<file path="src/rtl/chain_slot_arbiter.sv">
// Round-robin front end for a shared fixed-latency datapath: grants one requester
// per cycle, tracks issuer IDs alongside the chain, and drains on request.
module chain_slot_arbiter #(
  parameter int NUM_REQ = 4,
  parameter int DATA_W  = 8,
  parameter int LAT     = 4
) (
  input  logic                      tau2015_clk,
  input  logic                      rst,
  input  logic [NUM_REQ-1:0]        req_valid,
  input  logic [NUM_REQ*DATA_W-1:0] req_data,
  output logic [NUM_REQ-1:0]        req_ready,
  output logic                      dp_in_valid,
  output logic [DATA_W-1:0]         dp_in_data,
  input  logic [DATA_W-1:0]         dp_out_data,
  output logic [NUM_REQ-1:0]        rsp_valid,
  output logic [DATA_W-1:0]         rsp_data,
  input  logic                      drain_req,
  output logic                      halted
);

  localparam int ID_W   = (NUM_REQ > 1) ? $clog2(NUM_REQ) : 1;
  localparam int SCAN_W = ID_W + 1;
  localparam int CNT_W  = $clog2(LAT + 3);

  typedef enum logic [1:0] {
    RUN    = 2'd0,
    DRAIN  = 2'd1,
    HALTED = 2'd2
  } state_t;

  state_t            state;
  state_t            state_nxt;
  logic [ID_W-1:0]   rr_ptr;
  logic [ID_W-1:0]   grant_id;
  logic [ID_W-1:0]   issue_id;
  logic [SCAN_W-1:0] scan_idx;
  logic              grant_found;
  logic              transfer;
  logic              rsp_fire;
  logic [LAT-1:0]    tag_valid;
  logic [ID_W-1:0]   tag_id [LAT];
  logic [CNT_W-1:0]  inflight;

  // Scan from rr_ptr upward with wraparound; first valid requester wins.
  always_comb begin
    req_ready   = '0;
    grant_id    = '0;
    grant_found = 1'b0;
    scan_idx    = '0;
    if (!rst && state == RUN && !drain_req) begin
      for (int k = 0; k < NUM_REQ; k++) begin
        scan_idx = SCAN_W'(rr_ptr) + SCAN_W'(k);
        if (scan_idx >= SCAN_W'(NUM_REQ)) begin
          scan_idx = scan_idx - SCAN_W'(NUM_REQ);
        end
        if (!grant_found && req_valid[scan_idx[ID_W-1:0]]) begin
          grant_found = 1'b1;
          grant_id    = scan_idx[ID_W-1:0];
        end
      end
      if (grant_found) begin
        req_ready = NUM_REQ'(1) << grant_id;
      end
    end
  end

  assign transfer = |(req_valid & req_ready);
  assign rsp_fire = |rsp_valid;

  // Dropping drain_req always returns to RUN, even with work still in flight.
  always_comb begin
    state_nxt = state;
    halted    = 1'b0;
    unique case (state)
      RUN: begin
        if (drain_req) state_nxt = DRAIN;
      end
      DRAIN: begin
        if (!drain_req) begin
          state_nxt = RUN;
        end else if (inflight == '0 && !transfer) begin
          state_nxt = HALTED;
        end
      end
      HALTED: begin
        halted = 1'b1;
        if (!drain_req) state_nxt = RUN;
      end
      default: state_nxt = RUN;
    endcase
  end

  always_ff @(posedge tau2015_clk) begin
    if (rst) begin
      state <= RUN;
      rr_ptr <= '0;
    end else begin
      state <= state_nxt;
      if (transfer) begin
        rr_ptr <= (grant_id == ID_W'(NUM_REQ - 1)) ? '0 : grant_id + 1'b1;
      end
    end
  end

  // Issue register feeds the chain; its ID enters the tag pipe one cycle later
  // so the last tag stage lines up with the cycle dp_out_data is valid.
  always_ff @(posedge tau2015_clk) begin
    if (rst) begin
      dp_in_valid <= 1'b0;
      dp_in_data  <= '0;
      issue_id    <= '0;
    end else begin
      dp_in_valid <= transfer;
      if (transfer) begin
        dp_in_data <= req_data[grant_id*DATA_W +: DATA_W];
        issue_id   <= grant_id;
      end
    end
  end

  always_ff @(posedge tau2015_clk) begin
    if (rst) begin
      tag_valid <= '0;
      for (int k = 0; k < LAT; k++) tag_id[k] <= '0;
    end else begin
      tag_valid[0] <= dp_in_valid;
      tag_id[0]    <= issue_id;
      for (int k = 1; k < LAT; k++) begin
        tag_valid[k] <= tag_valid[k-1];
        tag_id[k]    <= tag_id[k-1];
      end
    end
  end

  always_ff @(posedge tau2015_clk) begin
    if (rst) begin
      rsp_valid <= '0;
      rsp_data  <= '0;
    end else if (tag_valid[LAT-1]) begin
      rsp_valid <= NUM_REQ'(1) << tag_id[LAT-1];
      rsp_data  <= dp_out_data;
    end else begin
      rsp_valid <= '0;
    end
  end

  always_ff @(posedge tau2015_clk) begin
    if (rst) begin
      inflight <= '0;
    end else begin
      unique case ({transfer, rsp_fire})
        2'b10:   inflight <= inflight + CNT_W'(1);
        2'b01:   inflight <= inflight - CNT_W'(1);
        default: inflight <= inflight;
      endcase
    end
  end

endmodule

</file>
<file path="config.mk">
export PLATFORM = ihp-sg13g2
export DESIGN_NAME = chain_slot_arbiter
export DESIGN_NICKNAME = d
export VERILOG_FILES = /design/src/rtl/chain_slot_arbiter.sv
export SDC_FILE = /design/constraint.sdc
export NUM_CORES = 1
export LEC_CHECK = 0
export BUFFER_PORTS_ARGS = -buffer_cell sg13g2_buf_4
export CAP_MARGIN = 20
export CELL_PAD_IN_SITES_DETAIL_PLACEMENT = 1
export CELL_PAD_IN_SITES_GLOBAL_PLACEMENT = 1
export CORE_MARGIN = 20
export CORE_UTILIZATION = 33
export CTS_BUF_LIST = sg13g2_buf_2 sg13g2_buf_4 sg13g2_buf_8
export CTS_CLUSTER_DIAMETER = 40
export DETAILED_ROUTE_END_ITERATION = 8
export HOLD_SLACK_MARGIN = 0.02
export PLACE_DENSITY_LB_ADDON = 0.25
export SLEW_MARGIN = 20
export SYNTH_ARGS = -nofsm -noshare
export SYNTH_HDL_FRONTEND = slang
export SYNTH_SLANG_ARGS = --single-unit
</file>
<file path="constraint.sdc">
create_clock -name tau2015_clk -period 3.3 [get_ports tau2015_clk]
set_clock_uncertainty 0.15 [all_clocks]
set_input_delay 0.33 -clock tau2015_clk [delete_from_list [all_inputs] [get_ports tau2015_clk]]
set_output_delay 0.33 -clock tau2015_clk [all_outputs]
set_load 0.03 [all_outputs]
</file>
Word level (Yosys, flattened, before mapping)

Memory sizes are Yosys's and may differ from the RTL's.
Index checks and enable logic that the tools add are counted.

Register bits after elaboration: 34
RAM bits: 8
Bits of input ports: 47
Output and inout port bits: 26
Logic and storage cells: 111
Memories kept: 1

Memory list:

| name   | words | width | rd ports | clocked after memory_dff | wr ports | line | RTL |
|---|---|---|---|---|---|---|---|
| tag_id | 4     | 2     | 4        | 0                        | 4        | 42   | `logic [ID_W-1:0] tag_id [LAT];` |

Add/sub/neg operators: 10
Order comparisons: 8
Equality and inequality tests: 8
Shifts and indexed selects: 3
Mux-type cells: 47
Bitwise logic cells: 6
Reduce and logical (&&, ||, !) cells: 19

Operators by type and width:

| cell                                                       | number |
|---|---|
| 2-to-1 mux 2 bit                                           | 23 |
| indexed part select 32 x 6 -> 8 bit                        | 1 |
| 2-to-1 mux 1 bit                                           | 16 |
| less-than comparator 2 x 3 -> 1 bit, second input constant | 4 |
| >= comparator 3 bit, second input constant                 | 3 |
| binary-select mux 1 bit (select 2 bit)                     | 4 |
| 2-to-1 mux 4 bit                                           | 2 |
| OR reduction 4 bit                                         | 2 |
| << shifter 1 x 2 -> 4 bit, first input constant            | 2 |
| subtractor 2 x 1 -> 2 bit, second input constant           | 4 |
| adder 2 x 2 -> 3 bit, second input constant                | 2 |
| == test 2 bit, second input constant                       | 3 |
| logical AND 1 bit                                          | 6 |
| zero test 1 bit                                            | 6 |
| one-hot mux 2 bit (3 select lines)                         | 1 |
| one-hot mux 3 bit (2 select lines)                         | 1 |
| bitwise AND 4 bit                                          | 1 |
| == test 2 x 1 -> 1 bit, second input constant              | 2 |
| != test 2 bit, second input constant                       | 2 |
| bitwise OR 1 bit                                           | 4 |
| adder 2 x 1 -> 3 bit, second input constant                | 1 |
| adder 3 x 1 -> 3 bit, second input constant                | 1 |
| >= comparator 2 x 3 -> 1 bit, second input constant        | 1 |
| zero test 3 bit                                            | 1 |
| other kinds (8)                                            | 8 |

Longest topological paths before layout

Gate-level depths: netlist of the first run.

Depth in word-level cells: 30
Mapped depth: 8

Least setup slack after synthesis of the first run

No wires, ideal clock.

Path type: input to output
Start: input req_valid[2]
End: output req_ready[1]
Arrival: 1.108 ns
Data required time: 2.820 ns
Path slack: 1.712 ns
Cell stages on the path: 6
Cells stage by stage: nor2b_2 -> nor3_2 -> o21ai_1 -> buf_4 -> buf_4 -> nor3_1

Cells in the longest elaborated chain, start to end: 19

RTL lines:

| what                                   | line | RTL |
|---|---|---|
| start: declaration                     | 10   | `input logic [NUM_REQ-1:0] req_valid,` |
| binary-select mux 1 bit (select 2 bit) | 57   | `if (!grant_found && req_valid[scan_idx[ID_W-1:0]]) begin` |
| 2-to-1 mux 1 bit (not written as such) | 57   |  |
| 2-to-1 mux 1 bit                       | 57   |  |
| 2-to-1 mux 1 bit                       | 51   | `if (!rst && state == RUN && !drain_req) begin` |
| zero test 1 bit                        | 57   |  |
| logical AND 1 bit                      | 57   |  |
| 2-to-1 mux 1 bit                       | 57   |  |
| 2-to-1 mux 1 bit                       | 51   |  |
| (+3 left out)                          | n/a  |  |
| 2-to-1 mux 1 bit                       | 51   |  |
| zero test 1 bit                        | 57   |  |
| logical AND 1 bit                      | 57   |  |
| 2-to-1 mux 2 bit                       | 57   |  |
| 2-to-1 mux 2 bit                       | 51   |  |
| << shifter 1 x 2 -> 4 bit              | 63   | `req_ready = NUM_REQ'(1) << grant_id;` |
| 2-to-1 mux 4 bit (*)                   | 62   | `if (grant_found) begin` |
| 2-to-1 mux 4 bit (*)                   | 51   |  |
| end: declaration                       | 12   | `output logic [NUM_REQ-1:0] req_ready,` |

Mark *: on every way between the ends. The rest lies on a longest branch, timed or not. The select of a mux whose other input is x is not followed.

Worst setup path in the final report of the first run

Start: register rr_ptr[0]
End: output req_ready[2]

Cells in the longest elaborated chain, start to end: 22

RTL lines:

| what                                                                             | line   | RTL |
|---|---|---|
| start: declaration                                                               | 34     | `logic [ID_W-1:0] rr_ptr;` |
| start signal: assignment                                                         | 101    | `rr_ptr <= (grant_id == ID_W'(NUM_REQ - 1)) ? '0 : grant_id + 1'b1;` |
| >= comparator 2 x 3 -> 1 bit / subtractor 2 x 1 -> 2 bit (equally long branches) | 54, 55 |  |
| 2-to-1 mux 2 bit                                                                 | 54     | `if (scan_idx >= SCAN_W'(NUM_REQ)) begin` |
| 2-to-1 mux 2 bit                                                                 | 51     |  |
| binary-select mux 1 bit (select 2 bit)                                           | 57     |  |
| 2-to-1 mux 1 bit (not written as such)                                           | 57     |  |
| 2-to-1 mux 1 bit                                                                 | 57     |  |
| 2-to-1 mux 1 bit                                                                 | 51     |  |
| zero test 1 bit                                                                  | 57     |  |
| (+6 left out)                                                                    | n/a    |  |
| 2-to-1 mux 1 bit                                                                 | 51     |  |
| zero test 1 bit                                                                  | 57     |  |
| logical AND 1 bit                                                                | 57     |  |
| 2-to-1 mux 2 bit                                                                 | 57     |  |
| 2-to-1 mux 2 bit                                                                 | 51     |  |
| << shifter 1 x 2 -> 4 bit                                                        | 63     |  |
| 2-to-1 mux 4 bit (*)                                                             | 62     |  |
| 2-to-1 mux 4 bit (*)                                                             | 51     |  |

Marked as above.

==> results of run 1 <==
## layout by cell type, fill, tap and decap left out
cell | Yosys | layout
inv_1 | 8 | 14
nand3_1 | 1 | 1
buf_4 | 3 | 81
xnor2_1 | 4 | 4
nand2b_1 | 14 | 14
nor2_1 | 13 | 13
buf_2 | 1 | 1
nor2b_1 | 15 | 15
nor3_2 | 3 | 3
nand3b_1 | 1 | 1
xor2_1 | 1 | 1
inv_2 | 1 | 1
mux2_1 | 9 | 9
nand2_1 | 15 | 15
nor4_1 | 5 | 5
a21oi_1 | 14 | 14
and2_1 | 10 | 10
or2_2 | 1 | 1
o21ai_1 | 11 | 11
nor2b_2 | 3 | 3
nor2_2 | 1 | 1
nand4_1 | 1 | 1
or2_1 | 4 | 4
inv_4 | 1 | 1
or4_1 | 1 | 1
buf_1 | 5 | 14
nor3_1 | 5 | 5
nor4_2 | 1 | 1
a221oi_1 | 5 | 5
dfrbpq_1 | 42 | 42
a21o_1 | 6 | 6
nand2_2 | 1 | 1
a22oi_1 | 1 | 1
tiehi | 1 | 42
mux2_2 | 1 | 1
## final timing paths
| kind | startpoint | cells past startpoint | end |
|---|---|---|---|
| hold / removal | rst | 2 | inflight[1] |
| hold reg to reg | tag_id[2][1] | 1 | tag_id[3][1] |
| setup reg to reg | rr_ptr[0] | 8 | dp_in_data[7] |
| setup / recovery | rr_ptr[0] | 6 | req_ready[2] |
## layout make-up
class                      instances  share of cell area [%]
clock buffer                       9                   2.480
inverter                          10                   1.171
sequential                        42                   39.06
multi-input combinational        147                   28.94
timing repair buffer              87                   21.94
clock inverter                     6                  0.6200
tie                               42                   5.787
## logic make-up (layout without fill, tap and decap cells)
group	Yosys count	count (layout)	synth area share, %
simple gates	95	95	23.01
compound gates	37	37	10.08
mux	10	10	4.782
buf+inv	22	112	6.345
other cells	1	42	0.1894
flops	42	42	53.69
xor+xnor	5	5	1.894
## registers in the layout, summed over array words and instances, names as in the netlist
register	cells
tag_valid	4
tag_id	8
dp_in_data	8
rsp_data	8
dp_in_valid	1
state	2
issue_id	2
rsp_valid	4
inflight	3
rr_ptr	2
## stage by stage
| stage | std cells | util, % | hold slack, ps | total power [W] |
|---|---|---|---|---|
| floorplan | 253 | - | 94.07 | 0.0008200 |
| global placement | 328 | 46.51 | 97.97 | 0.0008703 |
| detailed placement | 328 | 46.51 | 101.5 | 0.0008733 |
| CTS | 343 | 48.00 | 97.53 | 0.001099 |
| global route | 343 | 48.00 | 81.75 | 0.001134 |
| finish | 343 | 48.00 | 104.5 | 0.001089 |
## power breakdown
| part | switching (W) | total, W | internal, W |
|---|---|---|---|
| Sequential | 0.00000765 | 0.000720 | 0.000712 |
| Combinational | 0.0000673 | 0.000143 | 0.0000757 |
| Clock | 0.000120 | 0.000226 | 0.000106 |
## routing by layer
metal / part of all wire [%] / vias to the layer above / GRT usage [%] / wire length, um
Metal1: - / 967 / - / -
Metal2: 53 / 718 / 12.89 / 4285
Metal3: 46 / 19 / 8.956 / 3753
Metal4: 1.0 / 3 / 0 / 81
Metal5: 0.15 / - / 0 / 12
==> impl_summary.log, run 1 <==
[metrics] clock latency reported for the late side of the worst-skew pair: 240 ps
[metrics] area used by multi-input combinational logic: 1524 um2
[metrics] worst slew slack as a fraction of its limit: 81.57%
[metrics] outcome: complete, no violations
[metrics] Vias: 1707
[metrics] cell type with the largest total area after synthesis: dfrbpq_1
[metrics] worst path cell trace: nor2b_2, nor3_2, o21ai_1, buf_2, and2_1, buf_4
[metrics] Core Footprint: 10970 um2
[metrics] Max Freq: 557.8 MHz
[metrics] final setup violating endpoints: 0
[metrics] port buffer count: 72
[metrics] area of all placed cells without fillers: 5267 um2
[metrics] pins over their fanout limit: 0
[metrics] antenna violations before repair: 0
[metrics] hold buffer count at CTS: 0
[metrics] largest net degree at the start of global routing: 9
[metrics] TritonCTS clock tree: done
[metrics] Period Utilization, post-route: 54.33%
[metrics] mapped cell area: 3832 um2
[metrics] reg-to-reg slack, setup: 1710 ps
[metrics] actual slew at the worst max-slew pin: 462.2 ps
[metrics] cell at the slowest stage of the critical path: o21ai_1
[metrics] Final Max Tran Viols: 0
[metrics] number of buffer and inverter stages on the critical path: 2
[metrics] total of warnings raised by yosys: 1
[metrics] number of nets at the end of the flow: 386
[metrics] All-Layer GR Usage: 5.346%
[metrics] maximum single-stage delay on the critical path: 270 ps
[metrics] fraction of layout instances using a drive strength above 1: 27.70%
[metrics] Synth Flop Type: dfrbpq_1
[metrics] Die Span Y: 147.8 um
[metrics] Setup crit start kind: register
[metrics] setup repair after global routing missed its margin: false
[metrics] post-DR vias/cell: 4.977
[metrics] per-cell routed wire length: 23.71 um
[metrics] Crit Path Class: reg -> out
[metrics] Hold Violations, Final: 0
[metrics] count of boundary I/O pins: 73
[metrics] PostCTS Resize Cnt: 0
[metrics] antenna violation net count after detailed routing: 0
[metrics] number of distinct library cells after synthesis: 37
[metrics] root buffer cell: buf_4
[metrics] post-detailed-routing wire length: 8131 um
[metrics] kind of capture point of the worst setup path: output port
[metrics] top cells by instance count after synthesis: 42 x dfrbpq_1, 15 x nand2_1, 15 x nor2b_1, 14 x a21oi_1, 14 x nand2b_1
[metrics] deepest clock path buffer count: 2
[metrics] worst-path maximum fanout: 7
[metrics] Placed Area: 5104 um2
[metrics] starting DRC count in detailed routing: 54
[metrics] num tapcells: 0
[metrics] effective utilization at floorplan: 34.92%
[metrics] final antenna diode count: 0
[metrics] flip-flop and latch area: 2058 um2
[metrics] Placement Rows: 27
[metrics] fraction of the yosys area taken by sequential cells: 53.69%
[metrics] number of cells produced by synthesis: 212
[metrics] final worst-path setup slack: 1507 ps
[metrics] Tmin final: 1793 ps
[metrics] router iterations before antenna repair: 4
[metrics] #FFs+latches synth: 42
[metrics] Setup Fix Bufs, Post-CTS: 0
[metrics] number of buffers created by CTS: 9
[metrics] Detailed Place HPWL: 6770 um
[metrics] H-Tree Depth: 3
[metrics] Die Area: 21830 um2
[metrics] static leakage power: 358.7 nW
[metrics] min-delay worst type: in -> reg
[metrics] data required time at the worst endpoint: 2820 ps
[metrics] overflow left after global routing: 0
[metrics] cell family contributing the most delay on the critical path: buffers and inverters
[metrics] aggregate negative setup slack: 0 ps
[metrics] Peak supply drop: 1.533 mV
[metrics] filler cell count in the final layout: 748
[metrics] sinks on the clock net: 42
[metrics] clock transition at the register clock pins on the worst setup and hold paths after CTS: 50 ps
[metrics] power per cell area: 206.8 nW/um2
[metrics] DRC violation count after routing: 0
[metrics] floorplan die width: 147.8 um
[metrics] number of global-route vias before repair: 1881
[metrics] final weighted congestion of routability-driven global placement: 0.5730
[metrics] area added between synthesis and finish: 37.45%
[metrics] global-route wire length before repair: 12640 um
[metrics] Post-Place Worst Slack: 1449 ps
[metrics] count of maximum capacitance violations: 0
[metrics] Synth area leaders: dfrbpq_1 54%, mux2_1 4.3%, nor2b_1 3.6%
[metrics] top-count cell post-synth: dfrbpq_1
[metrics] area share of the largest cell type after synthesis: 53.69%
[metrics] mean cell area of the mapped netlist: 18.08 um2
[metrics] Worst EP arrival: 1310 ps
Note: power is estimated with default switching activity, not from simulation.
==> run 2, diff against run 1 <==
==> constraint.sdc (replaced) <==
create_clock -name tau2015_clk -period 1.7 [get_ports tau2015_clk]
set_clock_uncertainty 0.15 [all_clocks]
set_input_delay 0.17 -clock tau2015_clk [delete_from_list [all_inputs] [get_ports tau2015_clk]]
set_output_delay 0.17 -clock tau2015_clk [all_outputs]
set_load 0.03 [all_outputs]
==> run 2 against run 1 <==
Effect of this change:
- sequential power is 94% higher
- critical path depth unchanged
- via count decreased by 1.2%
- routed wire length is 1.5% higher
- worst hold slack worse by 32 ps
- total power up 95%
- die area is the same
- critical path type unchanged
- global-route usage about the same
- cell area is 3.7% higher
==> impl_summary.log, run 2 (same netlist as run 1, synthesis figures left out) <==
[metrics] outcome: complete, no violations
[metrics] overflow left after global routing: 0
[metrics] Period Utilization, post-route: 91.95%
[metrics] deepest clock path buffer count: 2
[metrics] static leakage power: 345.2 nW
[metrics] post-detailed-routing wire length: 8253 um
[metrics] wire length on Metal3: 3806 um
[metrics] Placement Rows: 27
[metrics] count of boundary I/O pins: 73
[metrics] actual slew at the worst max-slew pin: 395.9 ps
[metrics] max layer used: Metal4
[metrics] antenna violations before repair: 0
[metrics] count of maximum capacitance violations: 0
[metrics] area added between synthesis and finish: 42.57%
[metrics] number of nets at the end of the flow: 399
[metrics] kind of capture point of the worst setup path: output port
[metrics] final setup violating endpoints: 0
[metrics] worst slew slack as a fraction of its limit: 84.21%
[metrics] per-cell routed wire length: 23.18 um
[metrics] aggregate negative setup slack: 0 ps
[metrics] number of buffers created by CTS: 9
[metrics] Die Area: 21830 um2
[metrics] post-DR vias/cell: 4.736
[metrics] pins over their fanout limit: 0
[metrics] filler cell count in the final layout: 760
[metrics] power per cell area: 388.8 nW/um2
[metrics] root buffer cell: buf_4
[metrics] Setup crit start kind: register
[metrics] Worst EP arrival: 1240 ps
[metrics] area used by multi-input combinational logic: 1524 um2
[metrics] fraction of layout instances using a drive strength above 1: 27.53%
[metrics] final worst-path setup slack: 136.8 ps
[metrics] Post-Place Worst Slack: 245.2 ps
[metrics] commonest cells after routing, fill and taps aside: 82 x buf_4, 42 x dfrbpq_1, 42 x tiehi, 15 x nor2b_1, 15 x nand2_1
[metrics] wl on Metal2: 4371 um
[metrics] data required time at the worst endpoint: 1380 ps
[metrics] port buffer count: 72
[metrics] largest net degree at the start of global routing: 9
[metrics] final weighted congestion of routability-driven global placement: 0.5626
[metrics] H-Tree Depth: 3
[metrics] All-Layer GR Usage: 5.360%
[metrics] num tapcells: 0
[metrics] maximum single-stage delay on the critical path: 220 ps
[metrics] flip-flop and latch area: 2058 um2
[metrics] number of global-route vias before repair: 1908
[metrics] sinks on the clock net: 42
[metrics] leading cell type in the layout, fill and taps excluded: buf_4
[metrics] Tmin final: 1563 ps
[metrics] global-route wire length before repair: 12550 um
[metrics] Crit Path Class: reg -> out
[metrics] clock latency reported for the late side of the worst-skew pair: 230 ps
[metrics] effective utilization at floorplan: 34.92%
[metrics] Hold Violations, Final: 0
[metrics] Final Max Tran Viols: 0
[metrics] floorplan die width: 147.8 um
[metrics] DRC violation count after routing: 0
[metrics] Vias: 1686
[metrics] cell at the slowest stage of the critical path: dfrbpq_1
[metrics] Core Footprint: 10970 um2
[metrics] router iterations before antenna repair: 4
[metrics] clock transition at the register clock pins on the worst setup and hold paths after CTS: 50 ps
[metrics] min-delay worst type: in -> reg
[metrics] Detailed Place HPWL: 6707 um
[metrics] antenna violation net count after detailed routing: 0
[metrics] registers with the most flip-flops: dp_in_data x8, rsp_data x8, tag_id x8
[metrics] starting DRC count in detailed routing: 67
[metrics] Die Span Y: 147.8 um
[metrics] worst-path maximum fanout: 8
[metrics] setup repair after global routing missed its margin: false
[metrics] worst path cell trace: nor4_2, inv_1, a221oi_1, buf_2, and2_1, buf_4
[metrics] TritonCTS clock tree: done
[metrics] Max Freq: 639.7 MHz
[metrics] final antenna diode count: 0
[metrics] Setup Fix Bufs, Post-CTS: 0
[metrics] Metal4 wire length: 75 um
[metrics] Peak supply drop: 3.772 mV
==> run 2: cell types whose count changed in the layout (fill, tap and decap cells not counted), sizes merged <==
cell	delta
buf	+3
dlygate4sd3	+10
==> run 2: per-stage QoR <==
step | cell area [um2] | hold slack, ps | cells | total power (W) | util (%)
finish | 5463 | 72.11 | 356 | 0.002124 | 49.79
global route | 5463 | 63.83 | 356 | 0.002208 | 49.79
CTS | 5460 | 59.59 | 356 | 0.002145 | 49.75
detailed placement | 5133 | 101.6 | 331 | 0.001698 | 46.78
global placement | 5133 | 97.70 | 331 | 0.001694 | 46.78
floorplan | 4130 | 94.07 | 253 | 0.001592 | -
==> run 2: worst paths after layout <==
kind                            cells past startpoint            end  slack (ps)    startpoint
worst min-delay path                                4  dp_in_data[7]          70   req_data[7]
worst max register to register                      6  dp_in_data[4]         270      state[1]
worst max-delay path                                6   req_ready[2]         140      state[1]
worst min register to register                      1   tag_valid[2]         110  tag_valid[1]
==> run 2: critical path, delay by kind of cell (launching register included) <==
family          cells  cell delay (ps)
buf+inv             3              380
compound gates      1              110
flops               1              220
simple gates        2              310
==> run 2: final cells by class <==
cell class              instances  share of cell area [%]
clock buffers                   9                   2.391
clock inverters                 6                  0.5978
inverters                      10                   1.129
multi-input cells             147                   27.90
flip-flops and latches         42                   37.66
tie cells                      42                   5.580
repair buffers                100                   24.74
==> run 2: what timing repair did <==
item / in CTS / in global routing
hold endpoints to repair: 12 / 0
hold buffers: 10 / 0
resized for setup: 0 / 2
endpoints found under the setup margin: 0 / 2
==> run 2: layer usage <==
layer   vias to the layer above  global-route usage, %
Metal5                        -                      0
Metal4                        0                      0
Metal3                       14                  8.940
Metal2                      683                  12.98
Metal1                      989                      -
==> run 2: where the power goes <==
group          switching, W  internal (W)
combinational      0.000133      0.000164
clock              0.000224      0.000205
sequential        0.0000156       0.00138
total              0.000372       0.00175
==> run 3, diff against run 2 <==
--- a/config.mk
+++ b/config.mk
@@ -16,6 +16,7 @@
 export DETAILED_ROUTE_END_ITERATION = 8
 export HOLD_SLACK_MARGIN = 0.02
 export PLACE_DENSITY_LB_ADDON = 0.25
+export REMOVE_ABC_BUFFERS = 1
 export SLEW_MARGIN = 20
 export SYNTH_ARGS = -nofsm -noshare
 export SYNTH_HDL_FRONTEND = slang
==> run 3 against run 2 <==
Effect of this change:
- final cell count increased by 2.0%
- register-to-register slack got worse by 20 ps
- sequential power about the same
- critical path type unchanged
- largest power group unchanged
- clock power increased by 3%
- utilization increased by 0.53 points
- largest cell class unchanged
- total power increased by 1.1%
- critical path depth increased by 1
- sequential share of layout area decreased by 0.40 points
==> impl_summary.log, run 3 (same netlist as run 1, synthesis figures left out) <==
[metrics] outcome: complete, no violations
[metrics] static leakage power: 342.7 nW
[metrics] final weighted congestion of routability-driven global placement: 0.5521
[metrics] Max Freq: 633.6 MHz
[metrics] final hold slack: 74.94 ps
[metrics] final setup violating endpoints: 0
[metrics] setup repair after global routing missed its margin: false
[metrics] All-Layer GR Usage: 5.660%
[metrics] leading cell type in the layout, fill and taps excluded: buf_4
[metrics] Die Span Y: 147.8 um
[metrics] port buffer count: 72
[metrics] filler cell count in the final layout: 757
[metrics] number of nets at the end of the flow: 406
[metrics] Final Max Tran Viols: 0
[metrics] reg-to-reg slack, setup: 250 ps
[metrics] commonest cells after routing, fill and taps aside: 81 x buf_4, 42 x dfrbpq_1, 42 x tiehi, 23 x buf_1
[metrics] final antenna diode count: 0
[metrics] effective utilization at floorplan: 34.92%
[metrics] power per cell area: 388.9 nW/um2
[metrics] post-DR vias/cell: 4.882
[metrics] Overall Power: 0.002147 W
[metrics] per-cell routed wire length: 24.21 um
[metrics] antenna violations before repair: 0
[metrics] Core Footprint: 10970 um2
[metrics] number of global-route vias before repair: 2026
[metrics] area added between synthesis and finish: 44.08%
[metrics] antenna violation net count after detailed routing: 0
[metrics] starting DRC count in detailed routing: 49
[metrics] registers with the most flip-flops: dp_in_data x8, rsp_data x8, tag_id x8
[metrics] num tapcells: 0
[metrics] Crit Path Class: reg -> out
[metrics] overflow left after global routing: 0
[metrics] actual slew at the worst max-slew pin: 376.9 ps
[metrics] Vias: 1772
[metrics] destination of the worst register-to-register timing path: dp_in_data[2]
[metrics] number of buffer and inverter stages on the critical path: 3
[metrics] root buffer cell: buf_4
[metrics] end point of the most critical hold path: dp_in_data[6]
[metrics] floorplan die width: 147.8 um
[metrics] deepest clock path buffer count: 2
[metrics] Die Area: 21830 um2
[metrics] clock transition at the register clock pins on the worst setup and hold paths after CTS: 50 ps
[metrics] post-detailed-routing wire length: 8787 um
[metrics] Setup crit start kind: register
[metrics] Detailed Place HPWL: 7165 um
[metrics] worst path cell trace: nor2b_2, nor3_2, o21ai_1, buf_2, buf_1, and2_1, buf_4
[metrics] number of buffers created by CTS: 9
[metrics] worst slew slack as a fraction of its limit: 84.97%
[metrics] clock latency reported for the late side of the worst-skew pair: 230 ps
[metrics] maximum single-stage delay on the critical path: 220 ps
[metrics] Reg-to-Reg Start: rr_ptr[1]
[metrics] cell family contributing the most delay on the critical path: buffers and inverters
[metrics] cell at the slowest stage of the critical path: dfrbpq_1
[metrics] Peak supply drop: 3.564 mV
[metrics] Tmin final: 1578 ps
[metrics] global-route wire length before repair: 13550 um
[metrics] Placement Rows: 27
[metrics] Worst Reg2Reg Path Length in Cells: 7
[metrics] data required time at the worst endpoint: 1380 ps
[metrics] final cell count without fillers: 363
[metrics] count of boundary I/O pins: 73
[metrics] count of maximum capacitance violations: 0
[metrics] router iterations before antenna repair: 4
[metrics] WHS Path Cells: 4
[metrics] largest net degree at the start of global routing: 9
[metrics] TritonCTS clock tree: done
[metrics] Period Utilization, post-route: 92.84%
[metrics] kind of capture point of the worst setup path: output port
[metrics] critical hold path startpoint: req_data[30]
[metrics] placed cells: 333
[metrics] fraction of layout instances using a drive strength above 1: 26.72%
[metrics] sinks on the clock net: 42
[metrics] Worst EP arrival: 1260 ps
[metrics] Hold Violations, Final: 0
[metrics] DRC violation count after routing: 0
[metrics] worst-path maximum fanout: 8
[metrics] CP Launch Point: rr_ptr[0]
[metrics] pins over their fanout limit: 0
[metrics] H-Tree Depth: 3
[metrics] min-delay worst type: in -> reg
==> run 3: worst max-delay path by stage <==
stage,depth (start not counted),slack (ps),endpoint
2_1_floorplan,6,-90,dp_in_data[0]
3_3_place_gp,8,250,dp_in_data[4]
3_5_place_dp,7,160,dp_in_data[2]
4_1_cts,7,10,req_ready[0]
5_1_grt,7,10,req_ready[2]
6_report,7,120,req_ready[2]
==> run 3: routing by layer <==
metal | wire [um] | vias up | share of wire (%) | track usage [%]
Metal4 | 39 | 0 | 0.44 | 0
Metal5 | 0 | - | 0 | 0
Metal3 | 3593 | 10 | 41 | 8.358
Metal2 | 5154 | 761 | 59 | 15.13
Metal1 | - | 1001 | - | -
==> run 3: area by class of cell <==
| cell class | instances | area, um2 | area share, % |
|---|---|---|---|
| Sequential cell | 42 | 2058 | 37.27 |
| Multi-Input combinational cell | 147 | 1524 | 27.60 |
| Timing Repair Buffer | 107 | 1408 | 25.50 |
| Tie cell | 42 | 304.8 | 5.521 |
| Clock buffer | 9 | 130.6 | 2.366 |
| Inverter | 10 | 63.50 | 1.150 |
| Clock inverter | 6 | 32.66 | 0.5915 |
==> run 3: power breakdown <==
group	internal, W	total (W)	switching, W
clock	0.000205	0.000443	0.000237
combinational	0.000167	0.000306	0.000139
sequential	0.00138	0.00140	0.0000159
==> run 3: through the flow <==
stage	instance area [um2]	setup slack (ps)	utilization (%)	setup TNS, ps
final	5521	121.8	50.31	0
after global routing	5521	13.58	50.31	0
after CTS	5490	12.24	50.03	0
after detailed placement	5157	162.4	46.99	0
after global placement	5157	245.2	46.99	0
after floorplan	3948	-93.42	-	-484.7
==> run 3: worst reg2reg max path: stages, from the launching register on <==
cell and delay (ps):
dfrbpq_1 230, inv_2 70, o21ai_1 150, a221oi_1 140, buf_1 160, buf_1 120, nor4_1 190, a21o_1 120
==> run 3: timing repair <==
| action | 4_1_cts | 5_1_grt |
|---|---|---|
| resized for setup | 0 | 1 |
| setup endpoints to repair | 1 | 5 |
| pin swaps | 0 | 2 |
| hold endpoints to repair | 10 | 0 |
| setup buffers | 1 | 4 |
| hold buffers | 10 | 0 |
